File: config.mk
export PLATFORM = ihp-sg13g2
export DESIGN_NAME = click_decoder
export DESIGN_NICKNAME = d
export VERILOG_FILES = /design/src/rtl/click_pkg.sv /design/src/rtl/click_gap_timer.sv /design/src/rtl/click_decoder.sv
export SDC_FILE = /design/constraint.sdc
export NUM_CORES = 1
export LEC_CHECK = 0
export BUFFER_PORTS_ARGS = -buffer_cell sg13g2_buf_2
export CORE_ASPECT_RATIO = 1.4
export CORE_MARGIN = 22
export CORE_UTILIZATION = 45
export CTS_BUF_LIST = sg13g2_buf_4
export CTS_CLUSTER_DIAMETER = 150
export CTS_CLUSTER_SIZE = 5
export DETAILED_ROUTE_END_ITERATION = 16
export PLACE_DENSITY_LB_ADDON = 0.25
export SETUP_SLACK_MARGIN = 0.15
export SLEW_MARGIN = 15
export SYNTH_ARGS = -nofsm -noshare
export SYNTH_HDL_FRONTEND = slang
export SYNTH_SLANG_ARGS = --single-unit
File: constraint.sdc
create_clock -name clk -period 2.1 [get_ports clk]
set_clock_uncertainty 0.15 [all_clocks]
set_input_delay 0.315 -clock clk [delete_from_list [all_inputs] [get_ports clk]]
set_output_delay 0.315 -clock clk [all_outputs]
set_load 0.02 [all_outputs]
File: src/rtl/click_pkg.sv
// ---------------------------------------------------------------------------
// click_pkg
// Shared definitions for the click decoder slice: FSM state encodings and
// the click-counter width.
//
// Optional build macro (used by click_decoder): CLICK_DECODER_HOLDOFF_EN
// ---------------------------------------------------------------------------
package click_pkg;

  // Width of the per-group press counter (holds 0..3).
  localparam int CLICK_W = 2;

  // HOLDOFF is only entered when CLICK_DECODER_HOLDOFF_EN is defined; in the
  // default build the encoding is unreachable and decodes back to IDLE.
  typedef enum logic [1:0] {
    ST_IDLE    = 2'b00,
    ST_GAP     = 2'b01,
    ST_EMIT    = 2'b10,
    ST_HOLDOFF = 2'b11
  } state_e;

endpackage : click_pkg

File: src/rtl/click_gap_timer.sv
// ---------------------------------------------------------------------------
// click_gap_timer
// Saturating idle-gap counter. Counts up while en is high and parks at
// GAP_CNT-1 so it never wraps; done flags that terminal value.
//
// Ports:
//   clk   in   system clock
//   rst   in   synchronous active-high reset (count -> 0)
//   clear in   restart the count at 0 (wins over en)
//   en    in   advance the count by one
//   done  out  count == GAP_CNT-1
// ---------------------------------------------------------------------------
module click_gap_timer
  import click_pkg::*;
#(
  parameter int GAP_CNT = 30_000_000,
  parameter int GAP_W   = 25
) (
  input  logic clk,
  input  logic rst,
  input  logic clear,
  input  logic en,
  output logic done
);

  localparam logic [GAP_W-1:0] LAST = GAP_W'(GAP_CNT - 1);

  logic [GAP_W-1:0] count_q;

  always_ff @(posedge clk) begin
    if (rst) begin
      count_q <= '0;
    end else if (clear) begin
      count_q <= '0;
    end else if (en && !done) begin
      count_q <= count_q + GAP_W'(1);
    end
  end

  assign done = (count_q == LAST);

endmodule : click_gap_timer

File: src/rtl/click_decoder.sv
// ---------------------------------------------------------------------------
// click_decoder
// Groups debounced press pulses into single/double/triple click events.
// A group stays open while presses keep arriving within GAP_CNT idle cycles;
// the third press closes it immediately. Each event is a one-cycle pulse
// decoded from the FSM state (no output registers).
//
// Ports:
//   clk           in   system clock (100 MHz)
//   rst           in   synchronous active-high reset
//   tick          in   one-cycle debounced press pulse
//   single_click  out  pulse: group of 1 press
//   double_click  out  pulse: group of 2 presses
//   triple_click  out  pulse: group of 3 presses
//   busy          out  high while a group is open (GAP/EMIT[/HOLDOFF])
//
// Build macro: CLICK_DECODER_HOLDOFF_EN -- when defined, every event is
// followed by a GAP_CNT-cycle HOLDOFF during which presses are ignored.
// ---------------------------------------------------------------------------
module click_decoder
  import click_pkg::*;
#(
  parameter int GAP_CNT    = 30_000_000,
  parameter int GAP_W      = 25,
  parameter int MAX_CLICKS = 3
) (
  input  logic clk,
  input  logic rst,
  input  logic tick,
  output logic single_click,
  output logic double_click,
  output logic triple_click,
  output logic busy
);

  localparam logic [CLICK_W-1:0] MAX_C = CLICK_W'(MAX_CLICKS);

  state_e               state_q, state_d;
  logic [CLICK_W-1:0]   clicks_q, clicks_d;
  logic                 tmr_clear, tmr_en, tmr_done;
  logic                 emit_ok;

  click_gap_timer #(
    .GAP_CNT (GAP_CNT),
    .GAP_W   (GAP_W)
  ) u_gap_timer (
    .clk   (clk),
    .rst   (rst),
    .clear (tmr_clear),
    .en    (tmr_en),
    .done  (tmr_done)
  );

  always_ff @(posedge clk) begin
    if (rst) begin
      state_q  <= ST_IDLE;
      clicks_q <= '0;
    end else begin
      state_q  <= state_d;
      clicks_q <= clicks_d;
    end
  end

  always_comb begin
    state_d   = state_q;
    clicks_d  = clicks_q;
    tmr_clear = 1'b0;
    tmr_en    = 1'b0;
    case (state_q)
      ST_IDLE: begin
        if (tick) begin
          clicks_d  = CLICK_W'(1);
          tmr_clear = 1'b1;
          state_d   = ST_GAP;
        end
      end
      ST_GAP: begin
        // A press in the timeout-decision cycle still belongs to the group.
        if (tick) begin
          if (clicks_q + CLICK_W'(1) == MAX_C) begin
            clicks_d = MAX_C;
            state_d  = ST_EMIT;
          end else begin
            clicks_d  = clicks_q + CLICK_W'(1);
            tmr_clear = 1'b1;
          end
        end else if (tmr_done) begin
          state_d = ST_EMIT;
        end else begin
          tmr_en = 1'b1;
        end
      end
      ST_EMIT: begin
`ifdef CLICK_DECODER_HOLDOFF_EN
        // Restart the timer so HOLDOFF lasts exactly GAP_CNT cycles.
        clicks_d  = '0;
        tmr_clear = 1'b1;
        state_d   = ST_HOLDOFF;
`else
        // A press landing on the emit cycle opens the next group directly.
        if (tick) begin
          clicks_d  = CLICK_W'(1);
          tmr_clear = 1'b1;
          state_d   = ST_GAP;
        end else begin
          clicks_d = '0;
          state_d  = ST_IDLE;
        end
`endif
      end
`ifdef CLICK_DECODER_HOLDOFF_EN
      ST_HOLDOFF: begin
        if (tmr_done) begin
          state_d = ST_IDLE;
        end else begin
          tmr_en = 1'b1;
        end
      end
`endif
      default: begin
        state_d  = ST_IDLE;
        clicks_d = '0;
      end
    endcase
  end

  // Outputs are masked by rst so a group caught in EMIT by a reset is
  // discarded without a pulse.
  assign emit_ok      = (state_q == ST_EMIT) && !rst;
  assign single_click = emit_ok && (clicks_q == CLICK_W'(1));
  assign double_click = emit_ok && (clicks_q == CLICK_W'(2));
  assign triple_click = emit_ok && (clicks_q == CLICK_W'(3));
  assign busy         = (state_q != ST_IDLE) && !rst;

endmodule : click_decoder
==> impl_results.md <==
* Core ar. at 6440 µm²
* Drt initial violations at 108
* Cells after Synth at 182
* Crit-path max cell delay at 400 ps
* Initial antenna violation count at 0
* I/O pins at 7
* Total GRT Usage at 4.37%
* Ratio of cells with drive above 1 in the final layout at 7.42%
* Reg2reg path depth at 5
* Worst vdd ir at 3.57 mV
* Num CTS Buffers at 9
* RR Startpoint: u_gap_timer.count_q[3]
* Outcome: completed
* Pwr dens at 323 nW/µm²
* # Taps at 0
* Bufs and invs on worst path at 0
* Root Buffer: buf_4
* Cell area after synthesis at 2930 µm²
* Synth top area share at 48.4%
* Fin crit share at 75.0%
* Via Count at 1,298
* Top cells by area, synth: dfrbpq_1, nor2_1, xor2_1
* Die height at 140 µm
* Synthesis warning total at 1
* Largest net degree at the start of global routing at 9
* Average vias per placed instance at 5.67
* Fin. max-slew vios at 0
* WP data required at 2050 ps
* Fin. Hold Viols at 0
* Syn_area_per_cell at 16.1 µm²
* Total power at 1.08 mW
* Metal3 WL post-DR at 1850 µm
* Worst hold stages at 2
* TritonCTS clock tree: built
* RSZ-0062 raised after global routing: false
* Final setup fails at 0
* Pleak at 202 nW
* Post-CTS setup buffer count at 0
* Area grow syn2layout at 13.7%
* Synth Register Bits at 29
* FMAX at 0.635 GHz
* Clk pin slew, worst setup/hold paths at 40 ps
* Skew-Pair Late Insertion Delay at 220 ps
* GRT Residual Overflow at 0
* DR WL/cell at 19.2 µm
* Highest metal used: Metal4
* Antenna Nets Post-Route at 0
* Nets at 231
* Initial Util at 45.5%
* Detail Placement HPWL at 3280 µm
* Startpoint types: register
* Metal4 WL at 50 µm
* CP Cell Sequence: nand4_1, or2_1, nor4_1, nand2b_1, mux2_1
* Pre-Repair DR Iteration Count at 4
* CP top delay family: simple AND/OR/NAND/NOR gates
* Kind of critical path: register to register
* Peak fanout along the critical path at 5
* DRC at 0
* Pin slew with the least headroom to its limit at 449 ps
* Cell taking the most area after synthesis: dfrbpq_1
* Synth cell types at 27
* Finished Core Util at 51.8%
* IO buf count at 6
* CTS H-tree depth at 3
* Post-placement cell count at 217
* Rows at 25
* Post-layout min period at 1570 ps
* Sum Neg Setup Slack at 0 ps
* CTS Sinks at 29
* Reg2reg end: u_gap_timer.count_q[0]
* Die width at 112 µm
* CP max stage cell: nor4_1
* RD Place Congestion at 0.458
* First-pass GRT wire length at 7410 µm
* Seq/Total Area, Yosys at 48.4%
* Max cap viols at 0
* Vias in the first global route at 1,358
* Crit. End Element: register
* Max-fanout violation count at 0
* Hold_buf cts at 0
* Final Non-Filler Cells at 229
* Routed WL at 4400 µm
* Hold path endpoint: clicks_q[0]
* Total Die Area at 15,700 µm²
* Max Root-Sink Buffers at 2
* CP Data Arrival Time at 1520 ps
* Slew HR at 82.1%
* Hold Path Class: input port to register
* PostCTS Resize Cnt at 0
* Levels on crit path at 5
* Antenna Cells at 0
* Hold Path Origin: rst
* Register-to-register setup slack at 530 ps
* Wl on Metal2 at 2500 µm
## cells in the mapped netlist
cell type / number
nor2_1: 25
inv_1: 5
dfrbpq_1: 29
nand2b_2: 1
nand2b_1: 4
nand4_1: 10
and3_1: 2
buf_2: 1
o21ai_1: 10
nor4_1: 6
nor4_2: 1
a21o_1: 1
nand3_1: 10
tiehi: 1
buf_4: 1
buf_1: 7
xnor2_1: 1
and4_1: 3
or2_1: 1
mux2_1: 6
or3_1: 7
nor3_1: 8
a21oi_1: 12
xor2_1: 10
nand2_1: 9
nor2b_1: 3
and2_1: 8
## area by class of cell
class	count	area (µm²)
Fill cell	383	3100
Clock buffer	9	131
Inverter	5	27.2
Sequential cell	29	1420
Timing Repair Buffer	16	127
Clock inverter	3	16.3
Multi-Input combinational cell	138	1400
Tie cell	29	210
## cells in the final DEF (no fill, tap or decap)
cell type / netlist / layout
nand2b_2: 1 / 1
a21oi_1: 12 / 12
buf_2: 1 / 6
buf_4: 1 / 9
nand2b_1: 4 / 4
nor4_1: 6 / 6
xnor2_1: 1 / 1
nand3_1: 10 / 10
nor3_1: 8 / 8
inv_1: 5 / 8
and4_1: 3 / 3
mux2_1: 6 / 6
a21o_1: 1 / 1
nand2_1: 9 / 9
o21ai_1: 10 / 10
nand4_1: 10 / 10
nor2b_1: 3 / 3
nor2_1: 25 / 25
xor2_1: 10 / 10
or3_1: 7 / 7
and3_1: 2 / 2
and2_1: 8 / 8
dfrbpq_1: 29 / 29
nor4_2: 1 / 1
or2_1: 1 / 1
buf_1: 7 / 10
tiehi: 1 / 29
## stage by stage
stage / area, µm² / hold slack, ps / setup slack [ps]
after global placement: 3190 / 155 / 563
final: 3340 / 118 / 526
after detailed placement: 3190 / 160 / 505
after CTS: 3340 / 100 / 488
after floorplan: 3140 / 135 / 688
after global routing: 3340 / 97.6 / 376
## worst reg2reg max path, stage delays in order (launching register included)
cell,delay (ps)
dfrbpq_1,210
nand4_1,180
or2_1,160
nor4_1,400
nand2b_1,190
mux2_1,160
## worst max path at each step
stage / from / endpoint / slack (ps)
floorplan: u_gap_timer.count_q[6] / u_gap_timer.count_q[23] / 690
global placement: u_gap_timer.count_q[0] / u_gap_timer.count_q[0] / 560
detailed placement: u_gap_timer.count_q[0] / u_gap_timer.count_q[0] / 510
CTS: u_gap_timer.count_q[0] / u_gap_timer.count_q[0] / 490
global route: u_gap_timer.count_q[0] / u_gap_timer.count_q[0] / 380
finish: u_gap_timer.count_q[3] / u_gap_timer.count_q[0] / 530
## metal layers
| metal | vias up | track usage [%] |
|---|---|---|
| Metal5 | - | 0 |
| Metal4 | 0 | 0 |
| Metal3 | 8 | 6.48 |
| Metal2 | 568 | 11.6 |
| Metal1 | 722 | - |
## logic make-up after synthesis
kind of cell           synth area share [%]
AO/OA/AOI/OAI                          7.24
XOR/XNOR                               5.44
buffers and inverters                  3.46
flip-flops                             48.4
multiplexers                           3.71
other                                 0.247
AND/OR/NAND/NOR                        31.5
## report_power, final
| group | switching (mW) | total (mW) | internal (mW) |
|---|---|---|---|
| registers | 0.00310 | 0.754 | 0.751 |
| clock network | 0.130 | 0.291 | 0.160 |
| logic | 0.0230 | 0.0330 | 0.00999 |
## flip-flops by register name, indices dropped and copies added, names as in the netlist
signal               count
clicks_q                 2
u_gap_timer.count_q     25
state_q                  2
Note: power is estimated with default switching activity, not from simulation.
